--- src/rtl/rv32i_decode_stage_if.sv ---
// Handshake bundles around the RV32I decode stage:
// fetch-to-decode request and decode-to-execute result.
interface rv32i_decode_stage_in_if #(
   parameter int XLEN = 32
);
   logic            in_valid;
   logic            in_ready;
   logic [XLEN-1:0] instr;
   logic [XLEN-1:0] pc;

   modport master (
      output in_valid, instr, pc,
      input  in_ready
   );
   modport slave (
      input  in_valid, instr, pc,
      output in_ready
   );
endinterface

interface rv32i_decode_stage_out_if #(
   parameter int XLEN = 32
);
   logic            out_valid;
   logic            out_ready;
   logic [6:0]      Opcode;
   logic [3:0]      FuncCode;
   logic [4:0]      rd;
   logic [4:0]      rs1;
   logic [4:0]      rs2;
   logic [XLEN-1:0] imm;
   logic [XLEN-1:0] pc_out;
   logic            illegal;

   modport master (
      output out_valid, Opcode, FuncCode, rd, rs1, rs2,
      output imm, pc_out, illegal,
      input  out_ready
   );
   modport slave (
      input  out_valid, Opcode, FuncCode, rd, rs1, rs2,
      input  imm, pc_out, illegal,
      output out_ready
   );
endinterface

--- src/rtl/rv32i_decode_stage.sv ---
// RV32I decode stage: combinational decode into a two-entry
// skid buffer (output register + skid register).
module rv32i_decode_stage #(
   parameter int XLEN         = 32,
   parameter bit ILLEGAL_PASS = 1'b1
) (
   input  logic clk,
   input  logic reset,
   input  logic flush,
   rv32i_decode_stage_in_if.slave   fe,
   rv32i_decode_stage_out_if.master ex
);

   typedef struct packed {
      logic [6:0]      opcode;
      logic [3:0]      func_code;
      logic [4:0]      rd;
      logic [4:0]      rs1;
      logic [4:0]      rs2;
      logic [XLEN-1:0] imm;
      logic [XLEN-1:0] pc;
      logic            illegal;
   } dec_t;

   localparam logic [6:0] OP_R   = 7'b0110011;
   localparam logic [6:0] OP_IMM = 7'b0010011;
   localparam logic [6:0] OP_LD  = 7'b0000011;
   localparam logic [6:0] OP_JLR = 7'b1100111;
   localparam logic [6:0] OP_ST  = 7'b0100011;
   localparam logic [6:0] OP_BR  = 7'b1100011;
   localparam logic [6:0] OP_LUI = 7'b0110111;
   localparam logic [6:0] OP_AUI = 7'b0010111;
   localparam logic [6:0] OP_JAL = 7'b1101111;

   logic [XLEN-1:0] ins;
   logic [6:0]      op;
   logic [2:0]      f3;
   logic            t_r, t_i, t_s, t_b, t_u, t_j;
   dec_t            dec;

   assign ins = fe.instr;
   assign op  = ins[6:0];
   assign f3  = ins[14:12];

   assign t_r = (op == OP_R);
   assign t_i = (op == OP_IMM) | (op == OP_LD) | (op == OP_JLR);
   assign t_s = (op == OP_ST);
   assign t_b = (op == OP_BR);
   assign t_u = (op == OP_LUI) | (op == OP_AUI);
   assign t_j = (op == OP_JAL);

   always_comb begin
      dec           = '0;
      dec.opcode    = op;
      dec.pc        = fe.pc;
      dec.func_code = {1'b0, f3};
      // alt bit only distinguishes sub/sra/srai; elsewhere it is immediate data
      if (t_r || (op == OP_IMM && f3 == 3'b101))
         dec.func_code[3] = ins[30];
      dec.rd  = (t_s || t_b) ? 5'd0 : ins[11:7];
      dec.rs1 = (t_u || t_j) ? 5'd0 : ins[19:15];
      dec.rs2 = (t_r || t_s || t_b) ? ins[24:20] : 5'd0;
      dec.illegal = ~(t_r | t_i | t_s | t_b | t_u | t_j);
      unique case (1'b1)
         t_i: dec.imm = {{(XLEN-12){ins[31]}}, ins[31:20]};
         t_s: dec.imm = {{(XLEN-12){ins[31]}}, ins[31:25],
                         ins[11:7]};
         t_b: dec.imm = {{(XLEN-13){ins[31]}}, ins[31], ins[7],
                         ins[30:25], ins[11:8], 1'b0};
         t_u: dec.imm = {ins[31:12], 12'b0};
         t_j: dec.imm = {{(XLEN-21){ins[31]}}, ins[31],
                         ins[19:12], ins[20], ins[30:21], 1'b0};
         default: dec.imm = '0;
      endcase
   end

   dec_t or_q, sk_q;
   logic or_vld, sk_vld;
   logic acc, keep, out_fire, or_free;

   assign acc      = fe.in_valid & fe.in_ready;
   assign keep     = acc & (ILLEGAL_PASS | ~dec.illegal);
   assign out_fire = or_vld & ex.out_ready;
   assign or_free  = ~or_vld | out_fire;

   always_ff @(posedge clk or posedge reset) begin
      if (reset) begin
         or_vld <= 1'b0;
         sk_vld <= 1'b0;
         or_q   <= '0;
         sk_q   <= '0;
      end else if (flush) begin
         or_vld <= 1'b0;
         sk_vld <= 1'b0;
      end else if (or_free) begin
         if (sk_vld) begin
            // older skid entry takes the output slot first
            or_q   <= sk_q;
            or_vld <= 1'b1;
            sk_vld <= keep;
            if (keep)
               sk_q <= dec;
         end else begin
            or_vld <= keep;
            if (keep)
               or_q <= dec;
         end
      end else if (keep) begin
         sk_q   <= dec;
         sk_vld <= 1'b1;
      end
   end

   assign fe.in_ready  = ~sk_vld;
   assign ex.out_valid = or_vld;
   assign ex.Opcode    = or_q.opcode;
   assign ex.FuncCode  = or_q.func_code;
   assign ex.rd        = or_q.rd;
   assign ex.rs1       = or_q.rs1;
   assign ex.rs2       = or_q.rs2;
   assign ex.imm       = or_q.imm;
   assign ex.pc_out    = or_q.pc;
   assign ex.illegal   = or_q.illegal;

endmodule

--- src/flat_wrapper.sv ---
// flat-port wrapper written by rule: the top's interface ports become plain ports
module rv32i_decode_stage_flat 
#(
   parameter int XLEN         = 32,
   parameter bit ILLEGAL_PASS = 1'b1
)
  (clk, reset, flush, fe_in_valid, fe_instr, fe_pc, fe_in_ready, ex_out_valid, ex_Opcode, ex_FuncCode, ex_rd, ex_rs1, ex_rs2, ex_imm, ex_pc_out, ex_illegal, ex_out_ready);
  rv32i_decode_stage_in_if #(.XLEN(XLEN)) fe_i ();
  rv32i_decode_stage_out_if #(.XLEN(XLEN)) ex_i ();
  input  logic clk;
  input  logic reset;
  input  logic flush;
  input wire logic [$bits(fe_i.in_valid)-1:0] fe_in_valid;
  input wire logic [$bits(fe_i.instr)-1:0] fe_instr;
  input wire logic [$bits(fe_i.pc)-1:0] fe_pc;
  output wire logic [$bits(fe_i.in_ready)-1:0] fe_in_ready;
  output wire logic [$bits(ex_i.out_valid)-1:0] ex_out_valid;
  output wire logic [$bits(ex_i.Opcode)-1:0] ex_Opcode;
  output wire logic [$bits(ex_i.FuncCode)-1:0] ex_FuncCode;
  output wire logic [$bits(ex_i.rd)-1:0] ex_rd;
  output wire logic [$bits(ex_i.rs1)-1:0] ex_rs1;
  output wire logic [$bits(ex_i.rs2)-1:0] ex_rs2;
  output wire logic [$bits(ex_i.imm)-1:0] ex_imm;
  output wire logic [$bits(ex_i.pc_out)-1:0] ex_pc_out;
  output wire logic [$bits(ex_i.illegal)-1:0] ex_illegal;
  input wire logic [$bits(ex_i.out_ready)-1:0] ex_out_ready;
  assign fe_i.in_valid = fe_in_valid;
  assign fe_i.instr = fe_instr;
  assign fe_i.pc = fe_pc;
  assign fe_in_ready = fe_i.in_ready;
  assign ex_out_valid = ex_i.out_valid;
  assign ex_Opcode = ex_i.Opcode;
  assign ex_FuncCode = ex_i.FuncCode;
  assign ex_rd = ex_i.rd;
  assign ex_rs1 = ex_i.rs1;
  assign ex_rs2 = ex_i.rs2;
  assign ex_imm = ex_i.imm;
  assign ex_pc_out = ex_i.pc_out;
  assign ex_illegal = ex_i.illegal;
  assign ex_i.out_ready = ex_out_ready;
  rv32i_decode_stage #(.XLEN(XLEN), .ILLEGAL_PASS(ILLEGAL_PASS)) u_core (.clk(clk), .reset(reset), .flush(flush), .fe(fe_i), .ex(ex_i));
endmodule
--- config.mk ---
export PLATFORM = ihp-sg13g2
export DESIGN_NAME = rv32i_decode_stage_flat
export DESIGN_NICKNAME = d
export VERILOG_FILES = /design/src/rtl/rv32i_decode_stage_if.sv /design/src/rtl/rv32i_decode_stage.sv /design/src/flat_wrapper.sv
export SDC_FILE = /design/constraint.sdc
export NUM_CORES = 1
export LEC_CHECK = 0
export ABC_AREA = 1
export BUFFER_PORTS_ARGS = -buffer_cell sg13g2_buf_2
export CAP_MARGIN = 20
export CELL_PAD_IN_SITES_DETAIL_PLACEMENT = 2
export CELL_PAD_IN_SITES_GLOBAL_PLACEMENT = 2
export CORE_UTILIZATION = 41
export CTS_BUF_LIST = sg13g2_buf_2 sg13g2_buf_4 sg13g2_buf_8
export DETAILED_ROUTE_END_ITERATION = 6
export GPL_TIMING_DRIVEN = 0
export HOLD_SLACK_MARGIN = 0.02
export PLACE_DENSITY = 0.92
export SYNTH_ARGS = -nofsm -noshare
export SYNTH_HDL_FRONTEND = slang
export SYNTH_SLANG_ARGS = --single-unit
--- constraint.sdc ---
create_clock -name clk -period 6.2 [get_ports clk]
set_input_delay 1.24 -clock clk [delete_from_list [all_inputs] [get_ports clk]]
set_output_delay 1.24 -clock clk [all_outputs]
set_load 0.02 [all_outputs]
======== After elaboration in Yosys (flattened, before gate mapping) ========
Index checks and enable logic that the tools add are counted.
W data, S select, Z words.
operators by class
  equal/unequal tests ..................... 11
  mux-type cells .......................... 17
  bitwise logic cells ..................... 15
  reduce and logical (&&, ||, !) cells .... 11
operator list
  operator              number
  $mux W91              5
  $pmux W32 S5          1
  $eq A7 B6 Y1 const B  3
  $eq A7 B7 Y1 const B  3
  $mux W5               3
  $eq A7 B5 Y1 const B  2
  $or A1 B1 Y1          9
  $mux W1               8
  $eq A7 B2 Y1 const B  1
  $logic_or A1 B1 Y1    5
  $not A1 Y1            4
  $reduce_bool A2 Y1    2
  $eq A3 B3 Y1 const B  1
  $reduce_and A3 Y1     1
  $reduce_bool A3 Y1    1
  $and A1 B1 Y1         2
  $ne A2 B1 Y1 const B  1
  $reduce_and A2 Y1     1
  $logic_and A1 B1 Y1   1
word-level totals
  bits in registers ....................... 184
  input port bits ......................... 69
  output and inout port bits .............. 93
  word-level logic and storage cells ...... 72

======== Depth between registers and ports, before layout ========
Gate-level depths: netlist of run 1.
  word-level depth ........................ 12
  gate-level depth with buffers ........... 11
  gate-level depth less buffers ........... 10

======== Worst setup path before layout of run 1 ========
No wires, ideal clock.
  path kind ............................... input-to-reg
  start point ............................. in fe_instr[0]
  end point ............................... reg u_core.or_q (netlist bit u_core.ex.imm[20])
  setup time .............................. 0.118 ns
  arrival time ............................ 1.937 ns
  data required time ...................... 6.082 ns
  setup slack ............................. 4.145 ns
  stages on the path ...................... 11
  path buffers ............................ 1
  cell sequence ........................... nand2_2 > inv_4 > nand2_2 > nor2b_2 > a21oi_2 > nand3_1 > nand2_2 > buf_8 > nand3_1 > nand2_2 > nand2_2
on the way
  word-level cells in the longest chain between the ends .. 6
  elaborated cells between the ends (all ways) .. 14
  classes of those cells .................. eq/ne (8); mux (3); bitwise (3)
ends and longest elaborated chain
  item                                                 RTL line                   RTL
  start, declared                                      flat_wrapper.sv:14         input wire logic [$bits(fe_i.instr)-1:0] fe_instr;
  $eq A7 B5 Y1 / $eq A7 B2 Y1 (equally long branches)  rv32i_decode_stage.sv:46   assign t_i = (op == OP_IMM) | (op == OP_LD) | (op == OP_JLR);
  $or A1 B1 Y1 (2 in a row)                            rv32i_decode_stage.sv:46
  $pmux W32 S5 (*)                                     rv32i_decode_stage.sv:64   unique case (1'b1)
  $mux W91 (*)                                         rv32i_decode_stage.sv:105  if (keep)
  $mux W91 (*)                                         rv32i_decode_stage.sv:96   if (sk_vld) begin
  end signal, assigned                                 rv32i_decode_stage.sv:98   or_q <= sk_q;
  end, declared                                        rv32i_decode_stage.sv:77   dec_t or_q, sk_q;
Every way passes the cells marked *; elsewhere a longest branch is shown, timed or not. The select of a mux whose other input is x is not followed.
A chain may end at the register's enable or synchronous reset.

======== Worst setup path after layout of run 1 ========
  start point ............................. in ex_out_ready
  end point ............................... reg u_core.sk_q[69] (netlist name)
on the way
  word-level cells in the longest chain between the ends .. 4
  elaborated cells between the ends (all ways) .. 5
  classes of those cells .................. eq/ne (1); mux (1); bitwise (2); reduce/logical (1)
ends and longest elaborated chain
  item                         RTL line                   RTL
  start, declared              flat_wrapper.sv:26         input wire logic [$bits(ex_i.out_ready)-1:0] ex_out_ready;
  $and A1 B1 Y1 (*)            rv32i_decode_stage.sv:83   assign out_fire = or_vld & ex.out_ready;
  $or A1 B1 Y1 (*)             rv32i_decode_stage.sv:84   assign or_free = ~or_vld | out_fire;
  $ne A2 B1 Y1 (no line)       --
  $reduce_and A2 Y1 (no line)  --
  end signal, assigned         rv32i_decode_stage.sv:91   sk_q <= '0;
  end signal, assigned         rv32i_decode_stage.sv:102  sk_q <= dec;
  end signal, assigned         rv32i_decode_stage.sv:109  sk_q <= dec;
  end, declared                rv32i_decode_stage.sv:77
Every way passes the cells marked *; elsewhere a longest branch is shown, timed or not.

==> impl_metrics.tcl, run 1 <==
set metrics [dict create \
    layout_min_cycle_time_ps 2410 \
    max-slew-margin-rel 0.880 \
    cts.reportedPaths.clkPinSlew_ps 30 \
    setup_violations_final 0 \
    setup.worst_path.class "primary input to flip-flop" \
    ctsRootBufferMaster "buf_8" \
    final_util 0.508 \
    nFillCells 2391 \
    critical_path_arrival_ps 2590 \
    yosysWarnings 1 \
    flow.area_growth_from_synthesis_pct 20.8 \
    yosysTopAreaCellShare 0.565 \
    critPathLaunchType "primary input" \
    route.detailed.vias_per_inst 6.22 \
    fanout_violations 1 \
    worst_clock_skew_ps 6.24 \
    post_drt_wl_per_cell_um 35.9 \
    hold_viol 0 \
    layout-drive-gt1-share 0.236 \
    post-route-drc-count 0 \
    synthesis.area_mm2 0.0159 \
    dr_total_vias 7747 \
    grt_first_pass_wirelength_mm 67.1 \
    number_of_clock_buffers_inserted_by_tritoncts 49 \
    cts.htree.levels 5 \
    failed_checks "max-fanout violations" \
    buffer_ports.inserted 161 \
    design.final.nets 1308 \
    post_cts.repair.setup_buffers 0 \
    setup_ws_ps 3790 \
    grt_setup_unrepaired "no" \
    floorplan.initialDensity 0.420 \
    dp_hpwl_mm 34.8 \
    tapcell.inserted 0 \
    cts_tree "done" \
    antennaDiodeCount 0 \
    grt_antenna_before_repair 0 \
    vias_in_the_first_global_route 8517 \
    synth_cell_type_count 27 \
    critPathCaptureType "flip-flop" \
    grt.metal3_usage 0.165 \
    worst-endpoint-required_ps 6380 \
    dp_worst_setup_slack_ps 3460 \
    die_area_mm2 0.0539 \
    avgSynthCellArea_um2 17.0 \
    row_cnt 51 \
    post_dp_cell_area_mm2 0.0181 \
    grt.metal4_usage 0.00266 \
    holdCritPathClass "flip-flop to flip-flop" \
    ctsResizeCount 0 \
    clkLatencyLatePin_ps 310 \
    synth.area.top_cells "dfrbpq_1, nand2_1, o21ai_1" \
    total_power_mw 3.28 \
    count_of_boundary_i_o_pins 162 \
    core_area_mm2 0.0379 \
    drt_pre_antenna_iters 4 \
    power_per_cell_area_mw_per_mm2 170 \
    cts_num_sinks 184 \
    grtUsageTotal 0.109 \
    final_max_slew_viol_count 0 \
    ir_worst_vdd_uv 2330 \
    clk_path_buf_depth 3 \
    critical_path_peak_fanout 8 \
    detailedRoute.firstIterationViolations 362 \
    synthCells 937 \
    floorplan.die.height_um 232 \
    period_share 0.388 \
    grt_overflow_total 0 \
    routabilityCongestion 0.530 \
    sum_of_routed_wire_length_over_all_layers_mm 44.7 \
    synth_area_leader_cell "dfrbpq_1" \
    ys_seq_area_frac 0.565 \
    ys_ff_latch 184 \
    synthesis.nets 1006 \
    die_w_um 232 \
    detail-route-antenna-nets 0 \
    outcome "complete, but fails checks" \
    grt_start_max_net_pins 17 \
    drv_cap 0 \
    timing.setup.tns_ps 0 \
    cts.hold.buffers_added 0 \
    power_leakage_nw 1270 \
    max_freq_mhz 415 \
    grt.busiest_layer "Metal2" \
    max_slew.worst_pin.slew_ps 301 \
    gr-usage-metal2 0.282 \
    finish.instance_area_mm2 0.0193 \
]
-- layout make-up --
type / count / area [µm²] / share of cell area
inverters: 112 / 651 / 0.0338
clock inverters: 8 / 43.5 / 0.00226
multi-input cells: 582 / 5600 / 0.291
plain buffers: 59 / 680 / 0.0353
clock buffers: 49 / 1160 / 0.0600
repair buffers: 251 / 2110 / 0.110
flip-flops and latches: 184 / 9010 / 0.468
-- worst paths after layout --
path,startpoint,endpoint,slack [ps],depth (start not counted)
min,u_core.sk_q[27],u_core.sk_q[27],290,2
max reg2reg,u_core.sk_vld,u_core.ex.pc_out[26],4600,9
max in group asynchronous,reset,u_core.sk_q[16],3830,7
min reg2reg,u_core.sk_q[27],u_core.sk_q[27],290,2
max,ex_out_ready,u_core.sk_q[69],3790,9
min in group asynchronous,reset,u_core.sk_q[82],1500,4
-- state kept, by name (all words and copies together), names as in the netlist --
register and flops:
u_core.sk_q 91, u_core.ex.rs2 5, u_core.ex.out_valid 1, u_core.ex.imm 32, u_core.ex.illegal 1, u_core.ex.Opcode 7, u_core.ex.rs1 5, u_core.ex.rd 5
u_core.ex.FuncCode 4, u_core.ex.pc_out 32, u_core.sk_vld 1
-- cells by family after synthesis --
| kind of cell | count (synthesis) | share of synthesized area |
|---|---|---|
| DFF | 184 | 0.565 |
| muxes | 60 | 0.0683 |
| AOI/OAI and AO/OA | 206 | 0.120 |
| and+or+nand+nor | 316 | 0.163 |
| buffers and inverters | 171 | 0.0835 |
-- metrics by stage --
stage          cells  hold WS, ps
6_report        1245          292
4_1_cts         1245          291
3_5_place_dp    1188          282
2_1_floorplan    937          268
5_1_grt         1245          307
3_3_place_gp    1098          277
-- metal layers --
layer,up-vias,routed length [µm],share of wire
Metal5,-,0,0
Metal4,0,1070,0.024
Metal3,122,18800,0.42
Metal2,3803,24800,0.55
Metal1,3822,-,-
-- Yosys cell counts (all sizes together) --
| cell type | count |
|---|---|
| nor3 | 4 |
| o21ai | 121 |
| a21oi | 67 |
| nand3 | 40 |
| and3 | 8 |
| nor2 | 22 |
| mux2 | 60 |
| nor2b | 18 |
| dfrbpq | 184 |
| a22oi | 18 |
| nand2 | 213 |
| nand2b | 6 |
| nand4 | 2 |
| inv | 112 |
| and2 | 3 |
| buf | 59 |
-- power breakdown --
part / total [mW] / switching (mW) / internal, mW
Clock: 0.945 / 0.361 / 0.583
Sequential: 1.95 / 0.0737 / 1.88
Combinational: 0.386 / 0.225 / 0.161
-- cells in the final DEF (no fill, tap or decap), drive strengths merged --
master / count
buf: 359
nand2: 213
dfrbpq: 184
o21ai: 121
inv: 120
a21oi: 67
mux2: 60
nand3: 40
nor2: 22
a22oi: 18
nor2b: 18
and3: 8
nand2b: 6
nor3: 4
and2: 3
nand4: 2
-- worst max-delay path: stages --
cell and delay [ps]:
buf_2 60, nand2b_1 140, nor2_1 130, nand2_2 120
inv_4 40, buf_1 220, buf_2 170, buf_1 240
mux2_1 220
(Power assumes the default switching activity.)
==> run 2: changes to the inputs <==
--- a/config.mk
+++ b/config.mk
@@ -5,17 +5,17 @@
 export SDC_FILE = /design/constraint.sdc
 export NUM_CORES = 1
 export LEC_CHECK = 0
-export ABC_AREA = 1
+export ABC_AREA = 0
 export BUFFER_PORTS_ARGS = -buffer_cell sg13g2_buf_2
 export CAP_MARGIN = 20
 export CELL_PAD_IN_SITES_DETAIL_PLACEMENT = 2
 export CELL_PAD_IN_SITES_GLOBAL_PLACEMENT = 2
-export CORE_UTILIZATION = 41
+export CORE_UTILIZATION = 39
 export CTS_BUF_LIST = sg13g2_buf_2 sg13g2_buf_4 sg13g2_buf_8
 export DETAILED_ROUTE_END_ITERATION = 6
 export GPL_TIMING_DRIVEN = 0
 export HOLD_SLACK_MARGIN = 0.02
-export PLACE_DENSITY = 0.92
+export PLACE_DENSITY = 0.88
 export SYNTH_ARGS = -nofsm -noshare
 export SYNTH_HDL_FRONTEND = slang
 export SYNTH_SLANG_ARGS = --single-unit
==> constraint.sdc (replaced) <==
create_clock -name clk -period 2.3 [get_ports clk]
set_input_delay 0.46 -clock clk [delete_from_list [all_inputs] [get_ports clk]]
set_output_delay 0.46 -clock clk [all_outputs]
set_load 0.02 [all_outputs]
==> run 2 against run 1 <==
Compared with the run above:
- worst hold slack got worse by 12 ps
- cell count fell by 9.6%
- count of clock-buffer cells in the layout did not move
- design area fell by 3.9%
- the run still ends with max-fanout violations unresolved
- highest routed layer unchanged
- flip-flop and latch count did not move
==> impl_metrics.tcl, run 2 <==
set metrics [dict create \
    netSwitchingFraction 0.195 \
    place.detailed.instances 1069 \
    layout-drive-gt1-share 0.226 \
    regMostFlops "u_core.sk_q" \
    synth.area.top_cells "dfrbpq_1, o21ai_1, nand2_1" \
    fanout_violations 1 \
    die_area_mm2 0.0541 \
    synth_cell_type_count 31 \
    grt_start_max_net_pins 17 \
    post_dp_cell_area_mm2 0.0173 \
    dr_total_vias 7297 \
    cts.hold.buffers_added 0 \
    max-slew-margin-rel 0.852 \
    clkLatencyLatePin_ps 310 \
    setup_violations_final 0 \
    route.detailed.vias_per_inst 6.48 \
    synthCells 822 \
    p_comb_frac 0.106 \
    critical_path_peak_fanout 8 \
    hold_viol 0 \
    critPathLaunchType "primary input" \
    antennaDiodeCount 0 \
    timing.setup.tns_ps 0 \
    grt_setup_unrepaired "no" \
    share_seq_of_total_power 0.599 \
    vias_in_the_first_global_route 7985 \
    cell_types_with_the_highest_counts_after_synthesis "dfrbpq_1, nand2_1, o21ai_1" \
    clkPwrFrac 0.295 \
    outcome "complete, but fails checks" \
    cts_num_sinks 184 \
    worst-endpoint-required_ps 2490 \
    ys_ff_latch 184 \
    finalHoldWorstSlack_ps 280 \
    dp_worst_setup_slack_ps 195 \
    layout_min_cycle_time_ps 1790 \
    synthesis.nets 891 \
    ir_worst_vdd_uv 13200 \
    total_internal_power_mw 6.93 \
    routabilityCongestion 0.510 \
    grt_antenna_before_repair 0 \
    yosysTopAreaCellShare 0.592 \
    clk_path_buf_depth 3 \
    final_instance_count_without_filler_cells 1126 \
    mostFrequentLayoutCell "dfrbpq_1" \
    final_max_slew_viol_count 0 \
    max_slew.worst_pin.slew_ps 371 \
    worst_clock_skew_ps 5.92 \
    finish.instance_area_mm2 0.0185 \
    ys_seq_area_frac 0.592 \
    final_util 0.487 \
    design.final.nets 1189 \
    count_of_boundary_i_o_pins 162 \
    flow.area_growth_from_synthesis_pct 21.5 \
    detailedRoute.firstIterationViolations 336 \
    detail-route-antenna-nets 0 \
    grtUsageTotal 0.105 \
    drt_pre_antenna_iters 4 \
    drv_cap 0 \
    period_share 0.779 \
    tapcell.inserted 0 \
    critPathCaptureType "flip-flop" \
    core_area_mm2 0.0380 \
    row_cnt 51 \
    cts_tree "done" \
    floorplan.die.height_um 233 \
    failed_checks "max-fanout violations" \
    post_drt_wl_per_cell_um 38.4 \
    ctsResizeCount 0 \
    die_w_um 233 \
    synth_most_common_cell "dfrbpq_1" \
    ctsRootBufferMaster "buf_8" \
    buffer_ports.inserted 157 \
    dp_hpwl_mm 33.1 \
    area_of_the_multi_input_gates_mm2 0.00529 \
    cts.reportedPaths.clkPinSlew_ps 30 \
    timing.reg2reg.setup_slack_ps 550 \
    grt_first_pass_wirelength_mm 64.2 \
    synth_area_leader_cell "dfrbpq_1" \
    total_power_mw 8.61 \
    power_per_cell_area_mw_per_mm2 465 \
    synth_top_flop_cell "dfrbpq_1" \
    critical_path_arrival_ps 1980 \
    floorplan.initialDensity 0.401 \
    seqCellArea_mm2 0.00901 \
    number_of_clock_buffers_inserted_by_tritoncts 49 \
    synthesis.area_mm2 0.0152 \
    cts.htree.levels 5 \
    setup.worst_path.class "primary input to flip-flop" \
    grt_overflow_total 0 \
    netSwitchingPower_mw 1.68 \
    largest_reg_flops 91 \
    sum_of_routed_wire_length_over_all_layers_mm 43.3 \
    avgSynthCellArea_um2 18.5 \
    setup_ws_ps 509 \
    yosysWarnings 1 \
    holdCritPathClass "flip-flop to flip-flop" \
    mostFrequentLayoutCells "dfrbpq_1, buf_2, nand2_1" \
    max_freq_mhz 558 \
    power_leakage_nw 1310 \
    nFillCells 2391 \
    post_cts.repair.setup_buffers 0 \
    post-route-drc-count 0 \
]
run 2: cell types whose count changed after synthesis, sizes merged, moves of 16 or more:
cell | previous run | this run
inv | 112 | 31
nand2 | 213 | 142
and2 | 3 | 45
a22oi | 18 | 43
nand3 | 40 | 17
nor2 | 22 | 6
run 2: worst paths after layout:
check | cells after the start | startpoint | to
worst min register to register | 2 | u_core.ex.pc_out[8] | u_core.ex.pc_out[8]
min in group asynchronous | 5 | reset | u_core.sk_q[90]
max in group asynchronous | 6 | reset | u_core.sk_q[72]
worst max register to register | 9 | u_core.ex.out_valid | u_core.sk_q[5]
worst min-delay path | 2 | u_core.ex.pc_out[8] | u_core.ex.pc_out[8]
worst max-delay path | 10 | ex_out_ready | u_core.sk_q[5]
run 2: area by class of cell:
cell class	count	area share
flip-flops and latches	184	0.487
multi-input cells	540	0.286
repair buffers	247	0.112
clock buffers	49	0.0624
plain buffers	67	0.0410
inverters	31	0.00921
clock inverters	8	0.00235
run 2: worst max-delay path, cell delays in order:
cell	delay, ps
buf_2	60
nand2b_1	120
nor3_1	160
and2_1	130
buf_2	100
buf_8	80
buf_1	240
buf_8	150
buf_1	250
mux2_1	220
run 2: cell families after synthesis:
logic type,Yosys count,synth area share
AND/OR/NAND/NOR,247,0.137
multiplexers,45,0.0536
buffers and inverters,98,0.0609
flip-flops,184,0.592
AO/OA/AOI/OAI,248,0.156
run 2: power groups by stage:
stage	logic, mW	clock network (mW)	registers, mW
3_5_place_dp	0.900	0	5.19
4_1_cts	0.919	2.55	5.16
6_report	0.909	2.54	5.16
3_3_place_gp	0.833	0	5.19
5_1_grt	0.992	2.68	5.19
2_1_floorplan	0.394	0	5.26
run 2: routing by layer:
| layer | vias to the layer above | track usage | wire length [µm] |
|---|---|---|---|
| Metal3 | 112 | 0.160 | 18500 |
| Metal4 | 0 | 0.00369 | 1080 |
| Metal2 | 3589 | 0.268 | 23700 |
| Metal5 | - | 0 | 0 |
| Metal1 | 3596 | - | - |
==> run 3: changes to the inputs <==
--- a/config.mk
+++ b/config.mk
@@ -5,17 +5,17 @@
 export SDC_FILE = /design/constraint.sdc
 export NUM_CORES = 1
 export LEC_CHECK = 0
-export ABC_AREA = 0
+export ABC_AREA = 1
 export BUFFER_PORTS_ARGS = -buffer_cell sg13g2_buf_2
 export CAP_MARGIN = 20
 export CELL_PAD_IN_SITES_DETAIL_PLACEMENT = 2
 export CELL_PAD_IN_SITES_GLOBAL_PLACEMENT = 2
-export CORE_UTILIZATION = 39
+export CORE_UTILIZATION = 35
 export CTS_BUF_LIST = sg13g2_buf_2 sg13g2_buf_4 sg13g2_buf_8
 export DETAILED_ROUTE_END_ITERATION = 6
 export GPL_TIMING_DRIVEN = 0
 export HOLD_SLACK_MARGIN = 0.02
-export PLACE_DENSITY = 0.88
+export PLACE_DENSITY = 0.84
 export SYNTH_ARGS = -nofsm -noshare
 export SYNTH_HDL_FRONTEND = slang
 export SYNTH_SLANG_ARGS = --single-unit
==> constraint.sdc (replaced) <==
create_clock -name clk -period 1.6 [get_ports clk]
set_input_delay 0.32 -clock clk [delete_from_list [all_inputs] [get_ports clk]]
set_output_delay 0.32 -clock clk [all_outputs]
set_load 0.02 [all_outputs]
==> run 3 against run 2 <==
Compared with the run above:
- the run still ends with max-fanout violations unresolved
- setup slack worse by 370 ps
- first-iteration DRC count rose by 19%
- worst hold slack worse by 74 ps
- sequential share of layout area decreased by 2.1 points
- clock skew increased by 5.0 ps
- critical path type is now flip-flop to output port
- largest cell class unchanged
- largest power group unchanged
==> impl_metrics.tcl, run 3 (same netlist as run 1, synthesis figures left out) <==
set metrics [dict create \
    max_freq_mhz 686 \
    timing.setup.tns_ps 0 \
    timing.reg2reg.setup_slack_ps 140 \
    dr_total_vias 7616 \
    post-route-drc-count 0 \
    buffer_ports.inserted 161 \
    drt_pre_antenna_iters 6 \
    fanout_violations 1 \
    worst-endpoint-required_ps 1280 \
    total_power_mw 12.7 \
    grt.metal3_usage 0.148 \
    critPathCaptureType "output port" \
    worst_clock_skew_ps 10.9 \
    p_comb_frac 0.117 \
    power_leakage_nw 1710 \
    final_instance_count_without_filler_cells 1247 \
    holdCritPathClass "primary input to flip-flop" \
    layout-drive-gt1-share 0.250 \
    grtUsageTotal 0.0972 \
    post_drt_wl_per_cell_um 36.2 \
    final_max_slew_viol_count 0 \
    grt_antenna_before_repair 0 \
    ctsRootBufferMaster "buf_8" \
    setup.worst_path.class "flip-flop to output port" \
    worst_setup_path_startpoint "u_core.sk_vld" \
    max-slew-margin-rel 0.894 \
    floorplan.die.height_um 248 \
    grt_setup_unrepaired "no" \
    worst_path_max_delay_cell "dfrbpq_1" \
    crit_family "buffers and inverters" \
    failed_checks "max-fanout violations" \
    grt.busiest_layer "Metal2" \
    flow.area_growth_from_synthesis_pct 21.3 \
    layout_min_cycle_time_ps 1460 \
    place.detailed.instances 1190 \
    worstHoldStart "fe_instr[10]" \
    sum_of_routed_wire_length_over_all_layers_mm 45.2 \
    post_dp_cell_area_mm2 0.0181 \
    cts_tree "done" \
    clk_path_buf_depth 3 \
    total_internal_power_mw 10.2 \
    netSwitchingPower_mw 2.57 \
    path_common_cell "buf_4" \
    routabilityCongestion 0.523 \
    hold_viol 0 \
    setup_ws_ps 142 \
    mostFrequentLayoutCell "buf_2" \
    grt.metal4_usage 0 \
    grt_first_pass_wirelength_mm 67.6 \
    design.final.nets 1310 \
    share_seq_of_total_power 0.593 \
    regToRegStartpoint "u_core.sk_vld" \
    critical_path_peak_fanout 8 \
    row_cnt 56 \
    max_slew.worst_pin.slew_ps 266 \
    dp_hpwl_mm 35.2 \
    critPathLaunchType "flip-flop" \
    detailedRoute.firstIterationViolations 399 \
    critPathMaxStageDelay_ps 170 \
    die_w_um 248 \
    antennaDiodeCount 0 \
    drv_cap 0 \
    post_cts.repair.setup_buffers 0 \
    mostFrequentLayoutCells "buf_2, dfrbpq_1, nand2_1" \
    gr-usage-metal2 0.251 \
    cts.reportedPaths.clkPinSlew_ps 30 \
    power_per_cell_area_mw_per_mm2 659 \
    cp_cell_sequence "buf_4 > inv_4 > buf_4 > buf_1 > buf_4 > buf_2" \
    path_buf_inv 6 \
    period_share 0.911 \
    setup_violations_final 0 \
    largest_reg_flops 91 \
    die_area_mm2 0.0617 \
    finish.instance_area_mm2 0.0193 \
    floorplan.initialDensity 0.354 \
    vias_in_the_first_global_route 8460 \
    detail-route-antenna-nets 0 \
    grt_start_max_net_pins 17 \
    cts.hold.buffers_added 0 \
    tapcell.inserted 0 \
    number_of_clock_buffers_inserted_by_tritoncts 49 \
    critical_path_arrival_ps 1140 \
    clkPwrFrac 0.290 \
    finalHoldWorstSlack_ps 205 \
    core_area_mm2 0.0451 \
    outcome "complete, but fails checks" \
    cts_num_sinks 184 \
    count_of_boundary_i_o_pins 162 \
    final_util 0.429 \
    grt_overflow_total 0 \
    route.detailed.vias_per_inst 6.11 \
    netSwitchingFraction 0.202 \
    ir_worst_vdd_uv 26900 \
    cts.htree.levels 5 \
    clkLatencyLatePin_ps 310 \
    dp_worst_setup_slack_ps -418 \
    regMostFlops "u_core.sk_q" \
]
==> run 3: cell count changes in the layout (fill, tap and decap cells not counted), sizes merged, moves of 5 or more <==
cell and delta:
a21oi -6, inv +81, nor2b +13, a22oi -25
nand2 +71, nor2 +16, mux2 +15, a21o -8
nand2b +5, nand3 +23, and3 -10, and2 -42
==> run 3: routing by layer <==
metal   part of all wire  wire [µm]  up-vias
Metal4             0.018        828        2
Metal2              0.55      24700     3691
Metal3              0.43      19600      112
Metal1                 -          -     3811
Metal5           0.00029         13        -
==> run 3: repair_timing <==
item                       in CTS  in global routing
setup endpoints to repair      76                 78
gates resized for setup        14                  7
pin swaps                       0                  0
==> run 3: final cells by class <==
type / count / area (µm²)
Buffer: 59 / 680
Clock buffer: 49 / 1160
Clock inverter: 8 / 43.5
Fill cell: 2946 / 25800
Inverter: 112 / 657
Multi-Input combinational cell: 582 / 5610
Sequential cell: 184 / 9010
Timing Repair Buffer: 253 / 2180
==> run 3: worst min-delay path: stages <==
cell and delay, ps:
buf_2 70, nand3_1 50, o21ai_1 40
==> run 3: path summary, 6_finish.rpt <==
kind | end | cells past startpoint
worst min register to register | u_core.sk_q[46] | 2
max in group asynchronous | u_core.sk_q[7] | 8
worst min-delay path | u_core.sk_q[78] | 3
worst max-delay path | fe_in_ready | 6
worst max register to register | u_core.ex.imm[11] | 12
min in group asynchronous | u_core.sk_q[62] | 4
==> run 3: power by group through the flow <==
stage	combinational, mW	clock, mW	sequential, mW
floorplan	0.670	0	7.72
global placement	1.38	0	7.59
detailed placement	1.49	0	7.61
CTS	1.51	3.73	7.56
global route	1.64	3.95	7.62
finish	1.49	3.70	7.56
